This design was run with a modified .lib file in place of the original IHP SG13G2 PDK's. Gate delays, capacitances and power were changed (see the excerpt below), so these are not the results of the original IHP SG13G2. The PDK's .lef, .gds and wire RC files are unchanged.

## src/rtl/jtframe_dwnld_pkg.sv

```systemverilog
// Shared types and helpers for the ioctl-to-SDRAM programming path.
// Holds the FIFO entry layout, lane masks, reset values and bank arithmetic.
package jtframe_dwnld_pkg;

    localparam int ENTRY_AW = 25;

    localparam logic [1:0] MASK_LO = 2'b10;
    localparam logic [1:0] MASK_HI = 2'b01;

    typedef struct packed {
        logic [1:0]          ba;
        logic [ENTRY_AW-1:0] addr;
        logic [7:0]          data;
        logic [1:0]          mask;
    } prog_entry_t;

    localparam prog_entry_t ENTRY_RST = '{ba: 2'd0, addr: 25'd0, data: 8'd0, mask: 2'b11};

    typedef enum logic [0:0] {
        ST_IDLE = 1'b0,
        ST_WAIT = 1'b1
    } wr_state_t;

    function automatic logic [1:0] bank_sel(
        input logic [24:0] a,
        input logic [24:0] ba1,
        input logic [24:0] ba2,
        input logic [24:0] ba3
    );
        logic [1:0] ba;
        if (a >= ba3) begin
            ba = 2'd3;
        end else if (a >= ba2) begin
            ba = 2'd2;
        end else if (a >= ba1) begin
            ba = 2'd1;
        end else begin
            ba = 2'd0;
        end
        return ba;
    endfunction

    function automatic logic [24:0] bank_start(
        input logic [1:0]  ba,
        input logic [24:0] ba1,
        input logic [24:0] ba2,
        input logic [24:0] ba3
    );
        logic [24:0] start;
        case (ba)
            2'd1:    start = ba1;
            2'd2:    start = ba2;
            2'd3:    start = ba3;
            default: start = 25'd0;
        endcase
        return start;
    endfunction

endpackage

```

## src/rtl/jtframe_prog_fifo.sv

```systemverilog
// Small synchronous FIFO of programming entries with a synchronous clear.
// Push into a full FIFO and pop from an empty one are ignored.
module jtframe_prog_fifo
    import jtframe_dwnld_pkg::*;
#(
    parameter int AW = 2
)(
    input  logic        clk,
    input  logic        rst_n,
    input  logic        clr,
    input  logic        push,
    input  prog_entry_t din,
    input  logic        pop,
    output prog_entry_t dout,
    output logic        full,
    output logic        empty
);

    localparam int DEPTH = 2 ** AW;

    prog_entry_t     mem_r [DEPTH];
    logic [AW:0]     wr_ptr_r;
    logic [AW:0]     rd_ptr_r;
    logic            do_push_s;
    logic            do_pop_s;

    // Extra pointer bit tells full from empty when the indices match
    always_comb begin
        empty     = (wr_ptr_r == rd_ptr_r);
        full      = (wr_ptr_r[AW] != rd_ptr_r[AW]) && (wr_ptr_r[AW-1:0] == rd_ptr_r[AW-1:0]);
        do_push_s = push && !full;
        do_pop_s  = pop && !empty;
        dout      = mem_r[rd_ptr_r[AW-1:0]];
    end

    // Pointer update; clear drops everything queued
    always_ff @(posedge clk or negedge rst_n) begin
        if (!rst_n) begin
            wr_ptr_r <= '0;
            rd_ptr_r <= '0;
        end else if (clr) begin
            wr_ptr_r <= '0;
            rd_ptr_r <= '0;
        end else begin
            if (do_push_s) begin
                wr_ptr_r <= wr_ptr_r + 1'b1;
            end
            if (do_pop_s) begin
                rd_ptr_r <= rd_ptr_r + 1'b1;
            end
        end
    end

    // Entry storage
    always_ff @(posedge clk or negedge rst_n) begin
        if (!rst_n) begin
            for (int i = 0; i < DEPTH; i++) begin
                mem_r[i] <= ENTRY_RST;
            end
        end else if (do_push_s && !clr) begin
            mem_r[wr_ptr_r[AW-1:0]] <= din;
        end
    end

endmodule

```

## src/rtl/jtframe_ioctl_prog.sv

```systemverilog
// Turns the MiST loader byte stream into SDRAM programming requests:
// header strip, four-bank mapping, byte buffering and busy/overflow reporting.
module jtframe_ioctl_prog
    import jtframe_dwnld_pkg::*;
#(
    parameter int          SDRAMW    = 23,
    parameter int          HEADER    = 0,
    parameter logic [24:0] BA1_START = 25'h10_0000,
    parameter logic [24:0] BA2_START = 25'h18_0000,
    parameter logic [24:0] BA3_START = 25'h1C_0000,
    parameter int          FIFOAW    = 2
)(
    input  logic              clk_rom,
    input  logic              rst_n,
    input  logic              downloading,
    input  logic [24:0]       ioctl_addr,
    input  logic [7:0]        ioctl_dout,
    input  logic              ioctl_wr,
    output logic [SDRAMW-1:0] prog_addr,
    output logic [15:0]       prog_data,
    output logic [1:0]        prog_mask,
    output logic [1:0]        prog_ba,
    output logic              prog_we,
    input  logic              prog_rdy,
    output logic              dwnld_busy,
    output logic              ovf
);

    localparam logic [24:0] HDR_OFS = 25'(HEADER);

    logic        keep_s;
    logic [24:0] rel_s;
    logic [1:0]  ba_s;
    logic [24:0] ofs_s;
    prog_entry_t entry_s;

    logic        stage_vld_r;
    prog_entry_t stage_r;
    logic        dl_prev_r;
    logic        clr_s;
    logic        push_s;

    prog_entry_t head_s;
    logic        fifo_full_s;
    logic        fifo_empty_s;

    wr_state_t   state_r;
    wr_state_t   state_nxt_s;
    logic        we_r;
    logic        we_nxt_s;
    logic        load_s;
    prog_entry_t out_r;
    logic        busy_r;
    logic        busy_nxt_s;
    logic        ovf_r;

    // Header strip and bank/lane mapping of the incoming byte
    always_comb begin
        keep_s        = (ioctl_addr >= HDR_OFS);
        rel_s         = ioctl_addr - HDR_OFS;
        ba_s          = bank_sel(rel_s, BA1_START, BA2_START, BA3_START);
        ofs_s         = rel_s - bank_start(ba_s, BA1_START, BA2_START, BA3_START);
        entry_s.ba    = ba_s;
        entry_s.addr  = {1'b0, ofs_s[24:1]};
        entry_s.data  = ioctl_dout;
        entry_s.mask  = ofs_s[0] ? MASK_HI : MASK_LO;
    end

    // Input stage register and session-edge history
    always_ff @(posedge clk_rom or negedge rst_n) begin
        if (!rst_n) begin
            stage_vld_r <= 1'b0;
            stage_r     <= ENTRY_RST;
            dl_prev_r   <= 1'b0;
        end else begin
            stage_vld_r <= ioctl_wr & keep_s;
            stage_r     <= entry_s;
            dl_prev_r   <= downloading;
        end
    end

    // Fullness is judged before this cycle's pop, so a full FIFO rejects
    // the byte even when the FSM drains an entry on the same edge.
    always_comb begin
        clr_s  = downloading & ~dl_prev_r;
        push_s = stage_vld_r & ~fifo_full_s & ~clr_s;
    end

    jtframe_prog_fifo #(
        .AW    (FIFOAW)
    ) u_fifo (
        .clk   (clk_rom),
        .rst_n (rst_n),
        .clr   (clr_s),
        .push  (push_s),
        .din   (stage_r),
        .pop   (load_s),
        .dout  (head_s),
        .full  (fifo_full_s),
        .empty (fifo_empty_s)
    );

    // Write FSM next state, request strobe and head load
    always_comb begin
        state_nxt_s = state_r;
        we_nxt_s    = we_r;
        load_s      = 1'b0;
        if (clr_s) begin
            state_nxt_s = ST_IDLE;
            we_nxt_s    = 1'b0;
        end else begin
            case (state_r)
                ST_IDLE: begin
                    if (!fifo_empty_s) begin
                        state_nxt_s = ST_WAIT;
                        we_nxt_s    = 1'b1;
                        load_s      = 1'b1;
                    end else begin
                        state_nxt_s = ST_IDLE;
                        we_nxt_s    = 1'b0;
                    end
                end
                ST_WAIT: begin
                    if (prog_rdy) begin
                        state_nxt_s = ST_IDLE;
                        we_nxt_s    = 1'b0;
                    end else begin
                        state_nxt_s = ST_WAIT;
                        we_nxt_s    = 1'b1;
                    end
                end
                default: begin
                    state_nxt_s = ST_IDLE;
                    we_nxt_s    = 1'b0;
                end
            endcase
        end
        busy_nxt_s = downloading | ~fifo_empty_s | stage_vld_r | (state_r == ST_WAIT);
    end

    // FSM state and registered programming outputs
    always_ff @(posedge clk_rom or negedge rst_n) begin
        if (!rst_n) begin
            state_r <= ST_IDLE;
            we_r    <= 1'b0;
            out_r   <= ENTRY_RST;
            busy_r  <= 1'b0;
        end else begin
            state_r <= state_nxt_s;
            we_r    <= we_nxt_s;
            busy_r  <= busy_nxt_s;
            if (load_s) begin
                out_r <= head_s;
            end
        end
    end

    // Sticky overflow flag, cleared only by a new session
    always_ff @(posedge clk_rom or negedge rst_n) begin
        if (!rst_n) begin
            ovf_r <= 1'b0;
        end else if (clr_s) begin
            ovf_r <= 1'b0;
        end else if (stage_vld_r && fifo_full_s) begin
            ovf_r <= 1'b1;
        end
    end

    assign prog_addr  = SDRAMW'(out_r.addr);
    assign prog_data  = {out_r.data, out_r.data};
    assign prog_mask  = out_r.mask;
    assign prog_ba    = out_r.ba;
    assign prog_we    = we_r;
    assign dwnld_busy = busy_r;
    assign ovf        = ovf_r;

endmodule

```

## config.mk

```make
export PLATFORM = ihp-sg13g2
export DESIGN_NAME = jtframe_ioctl_prog
export DESIGN_NICKNAME = d
export VERILOG_FILES = /design/src/rtl/jtframe_dwnld_pkg.sv /design/src/rtl/jtframe_prog_fifo.sv /design/src/rtl/jtframe_ioctl_prog.sv
export SDC_FILE = /design/constraint.sdc
export NUM_CORES = 1
export LEC_CHECK = 0
export BUFFER_PORTS_ARGS = -buffer_cell sg13g2_buf_2
export CAP_MARGIN = 5
export CORE_MARGIN = 20
export CORE_UTILIZATION = 51
export CTS_BUF_LIST = sg13g2_buf_8
export CTS_CLUSTER_DIAMETER = 30
export DETAILED_ROUTE_END_ITERATION = 10
export GPL_TIMING_DRIVEN = 0
export LIB_FILES = /design/modified/sg13g2_stdcell_typ_1p20V_25C.lib
export PLACE_DENSITY = 0.79
export SYNTH_ARGS = -nofsm -noshare
export SYNTH_HDL_FRONTEND = slang
export SYNTH_SLANG_ARGS = --single-unit
export TNS_END_PERCENT = 100
```

## constraint.sdc

```tcl
create_clock -name clk_rom -period 2.61 [get_ports clk_rom]
set_input_delay 0.261 -clock clk_rom [delete_from_list [all_inputs] [get_ports clk_rom]]
set_output_delay 0.261 -clock clk_rom [all_outputs]
set_load 0.005 [all_outputs]
```

## ihp-sg13g2_excerpts/config.mk

```make
# Excerpt of ihp-sg13g2/config.mk
# The design's config.mk overrides what is set with ?=.
export DONT_USE_CELLS += \
sg13g2_lgcp_1 \
sg13g2_sighold \
sg13g2_slgcp_1 \
sg13g2_dfrbp_2
export IO_PLACER_V ?= Metal2
export IO_PLACER_H ?= Metal3
export MIN_ROUTING_LAYER    ?= Metal2
export MAX_ROUTING_LAYER    ?= Metal5
```

## ihp-sg13g2_excerpts/tech.lef

```lef
# Excerpt of ihp-sg13g2/lef/sg13g2_tech.lef
LAYER Metal1
  TYPE ROUTING ;
  DIRECTION HORIZONTAL ;
  PITCH 0.42 ;
  WIDTH 0.16 ;
END Metal1
LAYER Metal2
  TYPE ROUTING ;
  DIRECTION VERTICAL ;
  PITCH 0.48 ;
  WIDTH 0.20 ;
END Metal2
LAYER Metal3
  TYPE ROUTING ;
  DIRECTION HORIZONTAL ;
  PITCH 0.42 ;
  WIDTH 0.20 ;
END Metal3
LAYER Metal4
  TYPE ROUTING ;
  DIRECTION VERTICAL ;
  PITCH 0.48 ;
  WIDTH 0.20 ;
END Metal4
LAYER Metal5
  TYPE ROUTING ;
  DIRECTION HORIZONTAL ;
  PITCH 0.42 ;
  WIDTH 0.20 ;
END Metal5
# Excerpt of ihp-sg13g2/lef/sg13g2_stdcell.lef
SITE CoreSite
  CLASS CORE ;
  SIZE 0.48 BY 3.78 ;
END CoreSite
```

## ihp-sg13g2_excerpts/setRC.tcl

```tcl
# Excerpt of ihp-sg13g2/setRC.tcl
# Resistance in kohm and capacitance in pF, per um of wire. Final timing uses extracted values instead.
set_layer_rc -layer Metal2 -resistance 2.53519E-03 -capacitance 1.69121E-04
set_layer_rc -layer Metal3 -resistance 1.54329E-03 -capacitance 1.82832E-04
set_layer_rc -layer Metal4 -resistance 6.31424E-04 -capacitance 1.66454E-04
set_layer_rc -layer Metal5 -resistance 6.84051E-04 -capacitance 8.57431E-05
set_wire_rc -signal -resistance 2.07259E-03 -capacitance 1.73072E-04
set_wire_rc -clock -resistance 2.48603E-03 -capacitance 1.44812E-04
```

## ihp-sg13g2_excerpts/modified/cells.lib

```liberty
/* modified .lib: these are not the original PDK's values */
/* An excerpt, not the whole library; the values are the modified ones that the flow read. Cells:
   for some kinds of gate, the type with the most instances after synthesis of run 1. Some cells of
   the worst setup path after layout of run 1 are included. Some of that path's arcs have their
   delay table, with only the index points near the path's slews and loads. Of an arc's conditions,
   only those that set its delay on the path are kept. Further tables are examples, with their first
   few index points only. Everything else is left out. */
/* /design/modified/sg13g2_stdcell_typ_1p20V_25C.lib (modified) */
library (sg13g2_stdcell_typ_1p20V_25C) {
  delay_model : table_lookup;
  capacitive_load_unit (1,pf);
  leakage_power_unit : "1pW";
  time_unit : "1ns";
  voltage_unit : "1V";
  nom_voltage : 1.2;
  power_lut_template (POWER_7x7ds1) {
    variable_1 : input_transition_time;
    variable_2 : total_output_net_capacitance;
  }
  lu_table_template (TIMING_DELAY_7x7ds1) {
    variable_1 : input_net_transition;
    variable_2 : total_output_net_capacitance;
  }
  power_lut_template (passive_POWER_7x1ds1) {
    variable_1 : input_transition_time;
  }
  cell (sg13g2_a21oi_1) {
    area : 9.072;
    cell_leakage_power : 57.2385;
    pin (Y) {
      direction : "output";
      function : "!((A1*A2)+B1)";
      timing () {
        related_pin : "A1";
        timing_sense : negative_unate;
        timing_type : combinational;
        cell_rise (TIMING_DELAY_7x7ds1) {
          index_1 ("0.0186, 0.0966");
          index_2 ("0.001, 0.0234");
          values ( \
            "0.022986, 0.0875645", \
            "0.0355974, 0.103469" \
          );
        }
      }
    }
    pin (A1) {
      direction : "input";
      capacitance : 0.00437018;
      rise_capacitance : 0.00432958;
      fall_capacitance : 0.00441078;
    }
    pin (A2) {
      direction : "input";
      capacitance : 0.00442176;
      rise_capacitance : 0.00448894;
      fall_capacitance : 0.00435458;
    }
    pin (B1) {
      direction : "input";
      capacitance : 0.00417352;
      rise_capacitance : 0.00427576;
      fall_capacitance : 0.0040713;
    }
  }
  cell (sg13g2_and3_2) {
    area : 12.7008;
    cell_leakage_power : 190.591;
    pin (X) {
      direction : "output";
      function : "(A*B*C)";
      timing () {
        related_pin : "A";
        timing_sense : positive_unate;
        timing_type : combinational;
        cell_rise (TIMING_DELAY_7x7ds1) {
          index_1 ("0.0186, 0.0966, 0.174");
          index_2 ("0.001, 0.0468, 0.078");
          values ( \
            "0.0986119, 0.176562, 0.216843", \
            "0.129084, 0.207621, 0.247609", \
            "0.153251, 0.233164, 0.273271" \
          );
        }
      }
    }
    pin (A) {
      direction : "input";
      capacitance : 0.00362733;
      rise_capacitance : 0.00362204;
      fall_capacitance : 0.00363263;
    }
    pin (B) {
      direction : "input";
      capacitance : 0.00358402;
      rise_capacitance : 0.00365058;
      fall_capacitance : 0.00351747;
    }
    pin (C) {
      direction : "input";
      capacitance : 0.00358953;
      rise_capacitance : 0.00367206;
      fall_capacitance : 0.003507;
    }
  }
  cell (sg13g2_buf_1) {
    area : 7.2576;
    cell_leakage_power : 61.7775;
    pin (X) {
      direction : "output";
      function : "A";
      timing () {
        related_pin : "A";
        timing_sense : positive_unate;
        timing_type : combinational;
        cell_rise (TIMING_DELAY_7x7ds1) {
          index_1 ("0.0186, 0.0966");
          index_2 ("0.0648, 0.108, 0.18");
          values ( \
            "0.200813, 0.305343, 0.47956", \
            "0.23028, 0.334971, 0.509103" \
          );
        }
      }
      internal_power () {
        related_pin : "A";
        rise_power (POWER_7x7ds1) {
          index_1 ("0.0186, 0.0966");
          index_2 ("0.001, 0.0234");
          values ( \
            "0.00800019, 0.00857419", \
            "0.00762027, 0.00809075" \
          );
        }
      }
    }
    pin (A) {
      direction : "input";
      capacitance : 0.00323665;
      rise_capacitance : 0.0032786;
      fall_capacitance : 0.00319469;
    }
  }
  cell (sg13g2_buf_16) {
    area : 45.36;
    pin (X) {
      direction : "output";
      function : "A";
      timing () {
        related_pin : "A";
        timing_sense : positive_unate;
        timing_type : combinational;
        cell_rise (TIMING_DELAY_7x7ds1) {
          index_1 ("0.174, 0.3294, 0.6408, 1.263");
          index_2 ("0.001, 0.3744");
          values ( \
            "0.102683, 0.169831", \
            "0.133573, 0.204425", \
            "0.176027, 0.255783", \
            "0.233024, 0.326635" \
          );
        }
      }
    }
    pin (A) {
      direction : "input";
      capacitance : 0.0243814;
      rise_capacitance : 0.0247902;
      fall_capacitance : 0.0239725;
    }
  }
  cell (sg13g2_dfrbpq_1) {
    area : 48.9888;
    cell_leakage_power : 403.308;
    pin (Q) {
      direction : "output";
      function : "IQ";
      timing () {
        related_pin : "CLK";
        timing_sense : non_unate;
        timing_type : rising_edge;
        cell_rise (TIMING_DELAY_7x7ds1) {
          index_1 ("0.0186, 0.0966");
          index_2 ("0.001, 0.0234");
          values ( \
            "0.137555, 0.194969", \
            "0.170617, 0.228538" \
          );
        }
      }
    }
    pin (CLK) {
      direction : "input";
      capacitance : 0.00390525;
      rise_capacitance : 0.00418678;
      fall_capacitance : 0.00357679;
      internal_power () {
        rise_power (passive_POWER_7x1ds1) {
          index_1 ("0.0186, 0.0966, 0.174");
          values ( \
            "0.0131457, 0.012686, 0.0127174" \
          );
        }
      }
    }
    pin (D) {
      direction : "input";
      capacitance : 0.00200166;
      rise_capacitance : 0.00198744;
      fall_capacitance : 0.00201591;
    }
    pin (RESET_B) {
      direction : "input";
      capacitance : 0.00717219;
      rise_capacitance : 0.00718619;
      fall_capacitance : 0.00716052;
    }
    ff (IQ,IQN) {
      clear : "RESET_B'";
      clocked_on : "CLK";
      next_state : "D";
    }
  }
  cell (sg13g2_inv_1) {
    area : 5.4432;
    cell_leakage_power : 31.5016;
    pin (Y) {
      direction : "output";
      function : "!(A)";
      timing () {
        related_pin : "A";
        timing_sense : negative_unate;
        timing_type : combinational;
        cell_rise (TIMING_DELAY_7x7ds1) {
          index_1 ("0.0186, 0.0966, 0.174");
          index_2 ("0.001, 0.0234, 0.039");
          values ( \
            "0.0150122, 0.0619747, 0.09354", \
            "0.0290784, 0.0929867, 0.12581", \
            "0.0361053, 0.117552, 0.154203" \
          );
        }
      }
    }
    pin (A) {
      direction : "input";
      capacitance : 0.00275275;
      rise_capacitance : 0.00280243;
      fall_capacitance : 0.00270308;
    }
  }
  cell (sg13g2_mux2_1) {
    area : 18.144;
    cell_leakage_power : 150.267;
    pin (X) {
      direction : "output";
      function : "(!S*A0)+(S*A1)";
      timing () {
        related_pin : "S";
        timing_sense : negative_unate;
        timing_type : combinational;
        when : "(A0 * !A1)";
        cell_fall (TIMING_DELAY_7x7ds1) {
          index_1 ("0.174, 0.3294, 0.6408");
          index_2 ("0.001, 0.0234");
          values ( \
            "0.135286, 0.181407", \
            "0.156647, 0.202834", \
            "0.187892, 0.234095" \
          );
        }
      }
      internal_power () {
        related_pin : "S";
        rise_power (POWER_7x7ds1) {
          index_1 ("0.0186, 0.0966, 0.174");
          index_2 ("0.001, 0.0234, 0.039");
          values ( \
            "0.00771525, 0.00803876, 0.00806214", \
            "0.00763762, 0.00794472, 0.00799436", \
            "0.0076111, 0.00785802, 0.00791038" \
          );
        }
      }
    }
    pin (A0) {
      direction : "input";
      capacitance : 0.00300299;
      rise_capacitance : 0.00304885;
      fall_capacitance : 0.00295713;
    }
    pin (A1) {
      direction : "input";
      capacitance : 0.00311538;
      rise_capacitance : 0.00316105;
      fall_capacitance : 0.00306971;
    }
    pin (S) {
      direction : "input";
      capacitance : 0.00545433;
      rise_capacitance : 0.00550432;
      fall_capacitance : 0.00540435;
    }
  }
  cell (sg13g2_nand2b_1) {
    area : 9.072;
    cell_leakage_power : 77.1708;
    pin (Y) {
      direction : "output";
      function : "!(!A_N*B)";
    }
    pin (A_N) {
      direction : "input";
      capacitance : 0.00280272;
      rise_capacitance : 0.00284012;
      fall_capacitance : 0.00276533;
    }
    pin (B) {
      direction : "input";
      capacitance : 0.00378171;
      rise_capacitance : 0.00392964;
      fall_capacitance : 0.0036338;
    }
  }
  cell (sg13g2_nand3_1) {
    area : 9.072;
    pin (Y) {
      direction : "output";
      function : "!(A*B*C)";
      timing () {
        related_pin : "B";
        timing_sense : negative_unate;
        timing_type : combinational;
        cell_rise (TIMING_DELAY_7x7ds1) {
          index_1 ("0.0966, 0.174");
          index_2 ("0.001, 0.0234");
          values ( \
            "0.0393624, 0.0941319", \
            "0.0497699, 0.118269" \
          );
        }
        cell_fall (TIMING_DELAY_7x7ds1) {
          index_1 ("0.0966, 0.174");
          index_2 ("0.001, 0.0234");
          values ( \
            "0.0547176, 0.153915", \
            "0.0665415, 0.175682" \
          );
        }
      }
    }
    pin (A) {
      direction : "input";
      capacitance : 0.00359971;
      rise_capacitance : 0.00364467;
      fall_capacitance : 0.00355475;
    }
    pin (B) {
      direction : "input";
      capacitance : 0.00376186;
      rise_capacitance : 0.00389364;
      fall_capacitance : 0.00363009;
    }
    pin (C) {
      direction : "input";
      capacitance : 0.00372396;
      rise_capacitance : 0.00387531;
      fall_capacitance : 0.00357261;
    }
  }
  cell (sg13g2_nor2_1) {
    area : 7.2576;
    cell_leakage_power : 44.7787;
    pin (Y) {
      direction : "output";
      function : "!(A+B)";
      timing () {
        related_pin : "A";
        timing_sense : negative_unate;
        timing_type : combinational;
        cell_rise (TIMING_DELAY_7x7ds1) {
          index_1 ("0.0186, 0.0966");
          index_2 ("0.001, 0.0234");
          values ( \
            "0.0314609, 0.129688", \
            "0.049208, 0.15303" \
          );
        }
      }
    }
    pin (A) {
      direction : "input";
      capacitance : 0.00297987;
      rise_capacitance : 0.00295194;
      fall_capacitance : 0.0030078;
    }
    pin (B) {
      direction : "input";
      capacitance : 0.00286068;
      rise_capacitance : 0.00293291;
      fall_capacitance : 0.00278843;
    }
  }
  cell (sg13g2_o21ai_1) {
    area : 9.072;
    cell_leakage_power : 91.1808;
    pin (Y) {
      direction : "output";
      function : "!((A1+A2)*B1)";
      timing () {
        related_pin : "A1";
        timing_sense : negative_unate;
        timing_type : combinational;
        cell_rise (TIMING_DELAY_7x7ds1) {
          index_1 ("0.0186, 0.0966");
          index_2 ("0.001, 0.0234");
          values ( \
            "0.051468, 0.172193", \
            "0.0734182, 0.197145" \
          );
        }
      }
    }
    pin (A1) {
      direction : "input";
      capacitance : 0.00492246;
      rise_capacitance : 0.0050577;
      fall_capacitance : 0.00478722;
    }
    pin (A2) {
      direction : "input";
      capacitance : 0.00487728;
      rise_capacitance : 0.00515021;
      fall_capacitance : 0.00460434;
    }
    pin (B1) {
      direction : "input";
      capacitance : 0.00468606;
      rise_capacitance : 0.00481745;
      fall_capacitance : 0.00455467;
    }
  }
  cell (sg13g2_or4_1) {
    area : 14.5152;
    cell_leakage_power : 70.7421;
    pin (X) {
      direction : "output";
      function : "(A+B+C+D)";
      timing () {
        related_pin : "A";
        timing_sense : positive_unate;
        timing_type : combinational;
        cell_rise (TIMING_DELAY_7x7ds1) {
          index_1 ("0.0186, 0.0966, 0.174");
          index_2 ("0.001, 0.0234");
          values ( \
            "0.0425565, 0.0864303", \
            "0.0696969, 0.113474", \
            "0.0884514, 0.133007" \
          );
        }
      }
    }
    pin (A) {
      direction : "input";
      capacitance : 0.0031313;
      rise_capacitance : 0.00314723;
      fall_capacitance : 0.00311536;
    }
    pin (B) {
      direction : "input";
      capacitance : 0.00302155;
      rise_capacitance : 0.00306402;
      fall_capacitance : 0.00297909;
    }
    pin (C) {
      direction : "input";
      capacitance : 0.00298191;
      rise_capacitance : 0.0030436;
      fall_capacitance : 0.00292024;
    }
    pin (D) {
      direction : "input";
      capacitance : 0.00288257;
      rise_capacitance : 0.00300875;
      fall_capacitance : 0.00275639;
    }
  }
  cell (sg13g2_xnor2_1) {
    area : 14.5152;
    cell_leakage_power : 159.709;
    pin (Y) {
      direction : "output";
      function : "!(A^B)";
      timing () {
        related_pin : "A";
        timing_sense : non_unate;
        timing_type : combinational;
        cell_rise (TIMING_DELAY_7x7ds1) {
          index_1 ("0.0186, 0.0966");
          index_2 ("0.001, 0.0234");
          values ( \
            "0.0391652, 0.134219", \
            "0.0589952, 0.15738" \
          );
        }
      }
    }
    pin (A) {
      direction : "input";
      capacitance : 0.00640884;
      rise_capacitance : 0.00644668;
      fall_capacitance : 0.006371;
    }
    pin (B) {
      direction : "input";
      capacitance : 0.00580067;
      rise_capacitance : 0.00582496;
      fall_capacitance : 0.00577639;
    }
  }
}
```

The following results are with the modified .lib, not the original.
## The excerpt's cells in the synthesized netlist of run 1

Cells by type:

| cell | count | total area (um2) |
|---|---|---|
| dfrbpq_1 | 221 | 10,826.5 |
| mux2_1 | 178 | 3,229.6 |
| buf_1 | 14 | 101.6 |
| buf_16 | 10 | 453.6 |
| o21ai_1 | 8 | 72.6 |
| nor2_1 | 8 | 58.1 |
| nand2b_1 | 7 | 63.5 |
| nand3_1 | 6 | 54.4 |
| inv_1 | 6 | 32.7 |
| xnor2_1 | 4 | 58.1 |
| a21oi_1 | 4 | 36.3 |
| or4_1 | 2 | 29.0 |
| and3_2 | 2 | 25.4 |
| other types (16) | 76 | 1,803.5 |
| total | 546 | 16,844.9 |

## Slew, load and delay along the final worst setup path of run 1

Loads are pin plus wire capacitance. Wire resistance can move a delay away from a plain table lookup.

- Path type: register to register
- Launch clock arrival: 0.3158 ns

Arc by arc:

| cell | timing arc | edge in and out | wire delay to the input (ns) | input transition (ns) | fanout | load (pF) | arc delay (ns) |
|---|---|---|---|---|---|---|---|
| dfrbpq_1 | CLK -> Q | rise -> rise | 0.0000 | 0.0268 | 1 | 0.0128 | 0.1713 |
| buf_8 | A -> X | rise -> rise | 0.0001 | 0.0536 | 5 | 0.0348 | 0.0748 |
| xnor2_1 | A -> Y | rise -> rise | 0.0004 | 0.0271 | 4 | 0.0221 | 0.1309 |
| nand3_1 | B -> Y | rise -> fall | 0.0003 | 0.1530 | 4 | 0.0190 | 0.1488 |
| nand3_1 | B -> Y | fall -> rise | 0.0001 | 0.1280 | 1 | 0.0153 | 0.0820 |
| buf_8 | A -> X | rise -> rise | 0.0001 | 0.0647 | 2 | 0.0152 | 0.0729 |
| buf_1 | A -> X | rise -> rise | 0.0001 | 0.0201 | 8 | 0.1379 | 0.3766 |
| buf_16 | A -> X | rise -> rise | 0.0035 | 0.4883 | 3 | 0.0220 | 0.1594 |
| buf_1 | A -> X | rise -> rise | 0.0002 | 0.0354 | 8 | 0.0757 | 0.2325 |
| mux2_1 | S -> X | rise -> fall | 0.0011 | 0.2710 | 1 | 0.0057 | 0.1584 |

- Data arrival time: 1.9294 ns
- Data required time: 2.8110 ns
- Setup slack: 0.8816 ns

The following results are with the modified .lib, not the original.
==> results of run 1 <==
-- how the worst max path moves through the flow --
stage	endpoint	slack, ns	depth (start not counted)
after detailed placement	u_fifo.mem_r[102]$_DFFE_PN0P_	0.86	10
after global routing	u_fifo.mem_r[91]$_DFFE_PN0P_	0.76	9
after global placement	stage_r[2]$_DFF_PN0_	-0.66	1
after floorplan	u_fifo.mem_r[111]$_DFFE_PN1P_	1.66	6
final	u_fifo.mem_r[101]$_DFFE_PN0P_	0.88	9
after CTS	u_fifo.mem_r[101]$_DFFE_PN0P_	0.87	9
-- layout by cell type, fill, tap and decap left out, types with 2 or more instances in the layout --
master	n
inv_2	13
nand2b_1	7
nor2b_1	4
nand3_1	6
nand2_1	6
and3_2	2
buf_1	80
xnor2_1	4
a21oi_1	4
inv_1	6
dfrbpq_1	221
buf_2	94
inv_4	15
nor2_1	8
o21ai_1	8
nor3_1	4
xor2_1	2
or3_1	2
dlygate4sd3_1	16
mux4_1	35
buf_16	10
buf_8	96
or4_1	2
mux2_1	178
-- per-layer routing --
layer / vias to the layer above / global-route usage / routed length, um
Metal5: - / 0 / 0
Metal4: 0 / 0 / 182
Metal3: 31 / 0.122 / 12200
Metal2: 2575 / 0.197 / 16100
Metal1: 2741 / - / -
-- area by class of cell --
| class | instances | area [sq um] |
|---|---|---|
| Clock inverter | 29 | 276 |
| Inverter | 6 | 32.7 |
| Timing Repair Buffer | 165 | 1490 |
| Fill cell | 1375 | 11500 |
| Clock buffer | 92 | 2170 |
| Buffer | 39 | 749 |
| Sequential cell | 221 | 10800 |
| Multi-Input combinational cell | 280 | 5240 |
-- per-stage QoR --
stage	setup TNS, ns	std cells
final	0	832
after CTS	0	818
after global placement	-130.66	629
after detailed placement	0	695
after floorplan	0	546
after global routing	0	832
-- cell families (layout without fill, tap and decap cells) --
group,count (synthesis),in the layout
flip-flops,221,221
multiplexers,213,213
AND/OR/NAND/NOR,48,48
buffers and inverters,45,331
AO/OA/AOI/OAI,13,13
XOR/XNOR,6,6
-- flip-flops by register name (all words and copies together), names as in the netlist --
signal           flops
prog_we              1
prog_ba              2
dl_prev_r            1
dwnld_busy           1
u_fifo.rd_ptr_r      3
u_fifo.wr_ptr_r      3
prog_addr           23
stage_vld_r          1
prog_data            8
stage_r             35
prog_mask            2
u_fifo.mem_r       140
ovf                  1
-- where the power goes --
group / internal, W / switching [W]
combinational: 0.00211 / 0.00122
sequential: 0.00772 / 0.000541
clock: 0.00370 / 0.00160
total: 0.0135 / 0.00336
==> flow_summary.yaml, run 1 <==
placement:
  place_congestion: 0.498
  dpl_cell_area_sq_um: 18100
  dp_hpwl_mm: 20.4
  port_buffers: 83
  pre_cts_slack_ns: 0.861
clocking:
  clockBufferDepth: 3
  clock-sinks: 221
  cts_post_setup_buffers_inserted: 0
  clkTransAtPathRegs_ns: 0.03
  cts_made_buffers: 77
  cts.repair.resized: 0
  htreeDepth: 4
  cts_tree: "done"
  clock_latency_ns: 0.32
  cts-root-buf: "buf_8"
  holdBufCountCts: 2
sta:
  drv_fanout: 1
  tightest_slew_ns: 0.488
  fin_hold_ws_ns: 0.0330
  fmax_mhz: 579
  clock_skew_ns: 0.0168
  fin_crit_ns: 1.73
  finalSetupViolations: 0
  rsz0062_at_grt: "false"
  fin_ws_ns: 0.882
  drv_slew: 0
  period_share: 0.662
  hold_viol_final: 0
  slew_headroom: 0.805
setup_path:
  crit_start: "u_fifo.rd_ptr_r[0]$_DFFE_PN0P_"
  path_class: "reg -> reg"
  slowest_delay_ns: 0.38
  rrSetupSlack_ns: 0.88
  end_kind: "flop"
  cp_num_buf_inv: 5
  reg2reg_depth: 9
  cp-start-kind: "flop"
  r2r-end: "u_fifo.mem_r[101]$_DFFE_PN0P_"
  r2r-start: "u_fifo.rd_ptr_r[0]$_DFFE_PN0P_"
  critPathMaxFanout: 8
  crit_required_ns: 2.81
  cp_cell_sequence: "buf_8, xnor2_1, nand3_1, nand3_1, buf_8, buf_1, buf_16, buf_1, mux2_1"
  path_delay_family: "buffers and inverters"
  worstPathArrival_ns: 1.93
  critPathSlowestCell: "buf_1"
synth:
  synth_comb_area_leader: "multiplexers"
  ys.flop_type: "dfrbpq_1"
  synth_area_per_cell_sq_um: 30.9
  synth_area_sq_um: 16800
  yosysTopAreaCell: "dfrbpq_1"
  synth_common_cells: "dfrbpq_1, mux2_1, mux4_1, buf_1, buf_2"
  synth_most_common_cell: "dfrbpq_1"
  synth-simple-area-share: 0.0276
  syn_inst: 546
  yosysSeqAreaShare: 0.643
  synth_compound_area_frac: 0.00722
  synth-xor-area-share: 0.00517
  synthTopCellsByArea: "dfrbpq_1, mux2_1, mux4_1"
  synth_mux_area_frac: 0.271
  ys_seq_elements: 221
  yosys.cell_types.count: 29
  yosys_warnings: 1
  synthesis.nets: 584
  synth_top_area_share: 0.643
detailed_routing:
  wirelength_mm: 28.6
  routedWlPerCell_um: 34.3
  drc: 0
  drtIter0Drc: 243
  ant_nets: 0
  vias: 5347
  viasPerCell: 6.43
  dr.pass1.iters: 4
worst_hold_path:
  hp-start: "ioctl_addr[13]"
  hp-class: "in -> reg"
  whs_path_depth: 1
  min_to: "stage_r[22]$_DFF_PN0_"
final_layout:
  drive_gt1_frac: 0.280
  final_nets: 828
  final_area_sq_um: 20800
  antennaDiodeCount: 0
  utilization: 0.645
  syn_to_final_growth_pct: 23.4
pwr:
  ir_drop_uv: 9930
  powerDensity_nw_per_um2: 813
  power_leakage_nw: 488
  total_power_w: 0.0169
grt:
  antenna_found_initial: 0
  overflow: 0
  grt_max_degree: 17
  track_usage: 0.0777
  grt_pass1_wl_mm: 43.5
  grt_pass1_vias: 5883
status:
  violations: "max-fanout violations"
  outcome: "finished with violations"
floorplan:
  core_sq_um: 32200
  die_area_sq_um: 49200
  fp-row-count: 47
  die_w_um: 222
  die_h_um: 222
  io-pin-count: 84
  taps: 0
  initial_utilization: 0.523
job:
  maxCapViolCount: 0
Note: power is estimated with default switching activity, not from simulation.
==> run 2, diff against run 1 <==
- ABC_AREA: default -> 1
- PLACE_DENSITY: 0.79 -> 0.78
- clock period: 2.61 -> 1.7 ns (I/O delays scaled with it)
The following results are with the modified .lib, not the original.
==> run 2 against run 1 <==
The flow still finishes with violations (max-fanout violations). Clock skew is 0.010 ns lower. Sequential power up 50%. Wire length is 42% higher. First-iteration DRC count grew 120%. Combinational power is 73% higher. Non-clock buffer count up 113. Cell count up 64%. Critical path depth rose by 6.
==> flow_summary.yaml, run 2 <==
status:
  outcome: "finished with violations"
  violations: "max-fanout violations"
grt:
  top_usage_layer: "Metal2"
  metal4_usage: 0.00598
  grt_max_degree: 17
  metal2_usage: 0.264
  metal3_usage: 0.160
  grt_pass1_wl_mm: 62.1
  track_usage: 0.104
  grt_pass1_vias: 8809
  overflow: 0
  antenna_found_initial: 0
clocking:
  cts_post_setup_buffers_inserted: 0
  cts-root-buf: "buf_8"
  clkTransAtPathRegs_ns: 0.02
  clock_latency_ns: 0.31
  clockBufferDepth: 3
  clock-sinks: 221
  cts_tree: "done"
  cts_made_buffers: 74
  htreeDepth: 4
synth:
  yosys_warnings: 1
  synth_top_area_share: 0.609
  synthesis.nets: 1061
  ys_seq_elements: 221
  yosysTopAreaCell: "dfrbpq_1"
  syn_inst: 1023
  yosys.cell_types.count: 26
  ys.flop_type: "dfrbpq_1"
  synth_most_common_cell: "dfrbpq_1"
  yosysSeqAreaShare: 0.609
  synth_area_per_cell_sq_um: 17.4
  synth_area_sq_um: 17800
  synthTopCellsByArea: "dfrbpq_1, a21oi_1, nand2_1"
  synth_common_cells: "dfrbpq_1, nand2_1, a21oi_1, inv_1, nor2_1"
sta:
  hold_viol_final: 0
  fin_crit_ns: 1.61
  period_share: 0.947
  drv_fanout: 1
  fmax_mhz: 621
  drv_slew: 0
  rsz0062_at_grt: "false"
  clock_skew_ns: 0.00671
  finalSetupViolations: 0
  tightest_slew_ns: 0.278
  slew_headroom: 0.889
final_layout:
  instances_no_fill: 1365
  final_area_sq_um: 22200
  final_cell_mix: "dfrbpq_1, nand2_1, a21oi_1"
  utilization: 0.658
  final_nets: 1367
  antennaDiodeCount: 0
  layout_commonest_cell: "dfrbpq_1"
  drive_gt1_frac: 0.182
  syn_to_final_growth_pct: 25.1
  n_fill_cell: 1576
  regMostFlops: "u_fifo.mem_r"
  largest_reg_flops: 140
detailed_routing:
  ant_nets: 0
  routedLengthmetal2_mm: 20.6
  dr.pass1.iters: 5
  drtIter0Drc: 535
  routedWlPerCell_um: 29.6
  metal3_length_mm: 17.4
  vias: 8628
  viasPerCell: 6.32
  wl_metal4_mm: 2.36
  drc: 0
  wirelength_mm: 40.4
setup_path:
  reg2reg_depth: 11
  r2r-end: "u_fifo.mem_r[25]$_DFFE_PN0P_"
  critPathMaxFanout: 8
  cp-start-kind: "primary input"
  worstPathArrival_ns: 1.82
  r2r-start: "u_fifo.rd_ptr_r[0]$_DFFE_PN0P_"
  rrSetupSlack_ns: 0.11
  crit_required_ns: 1.91
  path_class: "in -> reg"
  end_kind: "flop"
floorplan:
  taps: 0
  core_sq_um: 33800
  die_h_um: 227
  fp-row-count: 48
  die_area_sq_um: 51400
  initial_utilization: 0.526
  io-pin-count: 84
  die_w_um: 227
placement:
  dp_hpwl_mm: 29.9
  place_congestion: 0.508
  port_buffers: 83
  dpl_cell_area_sq_um: 19300
  place_inst: 1219
worst_hold_path:
  hp-start: "ioctl_addr[22]"
  min_to: "stage_r[31]$_DFF_PN0_"
  whs_path_depth: 3
  hp-class: "in -> reg"
job:
  maxCapViolCount: 0
pwr:
  power_leakage_nw: 474
  total_power_w: 0.0261
  ir_drop_uv: 20800
  powerDensity_nw_per_um2: 1170
[run 2: stage by stage]
stage          setup TNS (ns)  hold slack [ns]  setup WS [ns]
3_5_place_dp                0            0.216          0.130
4_1_cts                     0          0.00246         0.0731
3_3_place_gp          -345.30            0.214          -1.65
5_1_grt                     0           0.0163         0.0425
6_report                    0           0.0318         0.0895
2_1_floorplan               0            0.198          0.843
[run 2: cell families after synthesis]
logic type                share of synthesized area
and+or+nand+nor                               0.174
AOI/OAI and AO/OA                             0.128
DFF                                           0.609
buffers and inverters                        0.0814
xor gates and xnor gates                    0.00653
muxes                                       0.00102
[run 2: routing by layer]
layer,part of all wire,vias to the layer above
Metal4,0.058,5
Metal1,-,4271
Metal2,0.51,4010
Metal3,0.43,342
Metal5,0.00067,-
[run 2: worst max-delay path by stage]
stage | startpoint | endpoint | slack (ns) | cells after the start
after CTS | u_fifo.rd_ptr_r[0]$_DFFE_PN0P_ | u_fifo.mem_r[13]$_DFFE_PN0P_ | 0.07 | 11
after global routing | u_fifo.rd_ptr_r[0]$_DFFE_PN0P_ | u_fifo.mem_r[25]$_DFFE_PN0P_ | 0.04 | 11
after global placement | rst_n | prog_data[0]$_DFFE_PN0P_ | -1.65 | 1
final | downloading | u_fifo.mem_r[106]$_DFFE_PN0P_ | 0.09 | 15
after detailed placement | u_fifo.rd_ptr_r[0]$_DFFE_PN0P_ | u_fifo.mem_r[35]$_DFFE_PN0P_ | 0.13 | 11
after floorplan | u_fifo.rd_ptr_r[1]$_DFFE_PN0P_ | u_fifo.mem_r[111]$_DFFE_PN1P_ | 0.84 | 10
[run 2: what timing repair did]
| item | 4_1_cts | 5_1_grt |
|---|---|---|
| hold endpoints to repair | 33 | 3 |
| resized for setup | 0 | 1 |
| hold buffers | 32 | 2 |
| endpoints found under the setup margin | 0 | 3 |
[run 2: area by class of cell]
class	count	area (sq um)	share of cell area
Sequential cell	221	10800	0.487
Multi-Input combinational cell	622	5500	0.247
Clock inverter	21	185	0.00832
Inverter	93	512	0.0230
Timing Repair Buffer	230	2130	0.0958
Clock buffer	91	2150	0.0965
Buffer	87	934	0.0420
[run 2: where the power goes]
group          internal, W  switching [W]  total (W)
logic              0.00231        0.00346    0.00577
clock network      0.00557        0.00240    0.00797
registers           0.0116       0.000822     0.0124
total               0.0194        0.00668     0.0261
[run 2: worst max-delay path: stages]
cell	delay (ns)
dlygate4sd3_1	0.30
buf_2	0.07
inv_1	0.03
nor2_1	0.06
buf_4	0.10
buf_1	0.19
nor2b_1	0.08
buf_2	0.09
buf_1	0.18
nand3_1	0.07
buf_4	0.13
buf_8	0.08
buf_1	0.17
nand2_1	0.07
nand2_1	0.03
==> run 3, diff against run 2 <==
- CORE_MARGIN: 20 -> 25
The following results are with the modified .lib, not the original.
==> run 3 against run 2 <==
The flow now finishes without violations. Clock power is 6.8% lower. Setup slack lost 0.0053 ns. Count of clock-buffer cells in the layout down 9. Global-route usage decreased by 0.82 points. Critical path type is now reg -> reg. Critical path depth down 4. Sequential power about the same. Highest routed layer unchanged. Maximum frequency down 0.33%. First-iteration DRC count up 2.1%. Critical endpoint is now u_fifo.mem_r[2]$_DFFE_PN0P_. Power down 2.0%. Cell count fell by 0.66%.
==> flow_summary.yaml, run 3 (synthesis gave the netlist of run 2 again) <==
status:
  outcome: "complete, no violations"
pwr:
  total_power_w: 0.0256
  ir_drop_uv: 15200
  power_leakage_nw: 502
  powerDensity_nw_per_um2: 1160
sta:
  tightest_slew_ns: 0.290
  hold_viol_final: 0
  finalSetupViolations: 0
  fin_setup_tns_ns: 0
  fmax_mhz: 619
  period_share: 0.950
  rsz0062_at_grt: "false"
  fin_crit_ns: 1.62
  drv_fanout: 0
  clock_skew_ns: 0.0101
  slew_headroom: 0.884
  drv_slew: 0
floorplan:
  die_area_sq_um: 56000
  core_sq_um: 34500
  fp-row-count: 49
  taps: 0
  die_w_um: 237
  die_h_um: 237
  io-pin-count: 84
  initial_utilization: 0.515
final_layout:
  final_area_sq_um: 22000
  utilization: 0.638
  instances_no_fill: 1356
  n_fill_cell: 1620
  regArea_sq_um: 10800
  regMostFlops: "u_fifo.mem_r"
  layout_commonest_cell: "dfrbpq_1"
  final_cell_mix: "dfrbpq_1, nand2_1, a21oi_1"
  largest_reg_flops: 140
  syn_to_final_growth_pct: 23.9
  drive_gt1_frac: 0.180
  multiInputGateArea_sq_um: 5500
  final_nets: 1352
  antennaDiodeCount: 0
placement:
  place_inst: 1218
  port_buffers: 83
  dpl_cell_area_sq_um: 19300
  place_congestion: 0.486
  dp_hpwl_mm: 30.2
setup_path:
  rrSetupSlack_ns: 0.08
  end_kind: "flop"
  reg2reg_depth: 11
  worstPathArrival_ns: 1.79
  cp-start-kind: "flop"
  critPathMaxFanout: 8
  crit_required_ns: 1.88
  path_class: "reg -> reg"
clocking:
  cts_made_buffers: 64
  htreeDepth: 3
  clock_latency_ns: 0.28
  clock-sinks: 221
  cts-root-buf: "buf_8"
  cts_tree: "done"
  cts_post_setup_buffers_inserted: 0
  clkTransAtPathRegs_ns: 0.03
  clockBufferDepth: 3
detailed_routing:
  vias: 8662
  routedWlPerCell_um: 30.2
  ant_nets: 0
  viasPerCell: 6.39
  dr.pass1.iters: 5
  drtIter0Drc: 546
  wirelength_mm: 40.9
  drc: 0
worst_hold_path:
  hp-class: "in -> reg"
  whs_path_depth: 2
grt:
  grt_pass1_wl_mm: 62.3
  overflow: 0
  antenna_found_initial: 0
  track_usage: 0.0963
  grt_pass1_vias: 8648
  grt_max_degree: 9
job:
  maxCapViolCount: 0
==> run 3: cell types whose count changed in the layout (fill, tap and decap cells not counted) <==
cell / delta
dlygate4sd3_1: -4
buf_8: -9
inv_4: +5
buf_1: -1
inv_8: +1
inv_2: -1
==> run 3: final timing paths <==
path	start	end
min in group asynchronous	rst_n	u_fifo.mem_r[63]$_DFFE_PN0P_
worst max-delay path	u_fifo.rd_ptr_r[0]$_DFFE_PN0P_	u_fifo.mem_r[2]$_DFFE_PN0P_
worst min-delay path	ioctl_addr[18]	stage_r[27]$_DFF_PN0_
max in group asynchronous	rst_n	u_fifo.mem_r[126]$_DFFE_PN0P_
worst max register to register	u_fifo.rd_ptr_r[0]$_DFFE_PN0P_	u_fifo.mem_r[2]$_DFFE_PN0P_
worst min register to register	prog_addr[1]$_DFFE_PN0P_	prog_addr[1]$_DFFE_PN0P_
==> run 3: repair_timing <==
| action | CTS | global route |
|---|---|---|
| gates resized for setup | 0 | 1 |
| endpoints found under the hold margin | 30 | 1 |
| endpoints found under the setup margin | 0 | 1 |
| hold buffers | 29 | 1 |
==> run 3: layer usage <==
layer / global-route usage / share of wire / vias up / wire [um]
Metal5: 0 / 0.000073 / - / 3
Metal1: - / - / 4242 / -
Metal3: 0.150 / 0.43 / 333 / 17700
Metal2: 0.244 / 0.51 / 4085 / 21000
Metal4: 0.00189 / 0.052 / 2 / 2120
==> run 3: power breakdown <==
group	switching (W)	internal [W]
Sequential	0.000818	0.0115
Clock	0.00236	0.00507
Combinational	0.00349	0.00230
Total	0.00667	0.0189
==> run 3: worst max-delay path, stage by stage, from the launching register on <==
cell	delay (ns)
dfrbpq_1	0.17
buf_8	0.07
buf_1	0.16
xor2_1	0.16
nor2_2	0.07
a21oi_2	0.10
buf_8	0.09
buf_1	0.20
buf_2	0.14
buf_1	0.20
nand4_1	0.11
nand2_1	0.04
==> run 3: layout make-up <==
| type | instances | share of cell area |
|---|---|---|
| Clock buffer | 82 | 0.0878 |
| Multi-Input combinational cell | 622 | 0.250 |
| Inverter | 93 | 0.0232 |
| Clock inverter | 26 | 0.0114 |
| Timing Repair Buffer | 225 | 0.0934 |
| Buffer | 87 | 0.0424 |
| Sequential cell | 221 | 0.492 |
==> run 3: metrics by stage <==
stage               setup slack [ns]  hold WS (ns)
detailed placement             0.130         0.216
CTS                            0.108      0.000327
floorplan                      0.843         0.198
global placement               -1.65         0.214
finish                        0.0842        0.0302
global route                  0.0272       0.00716
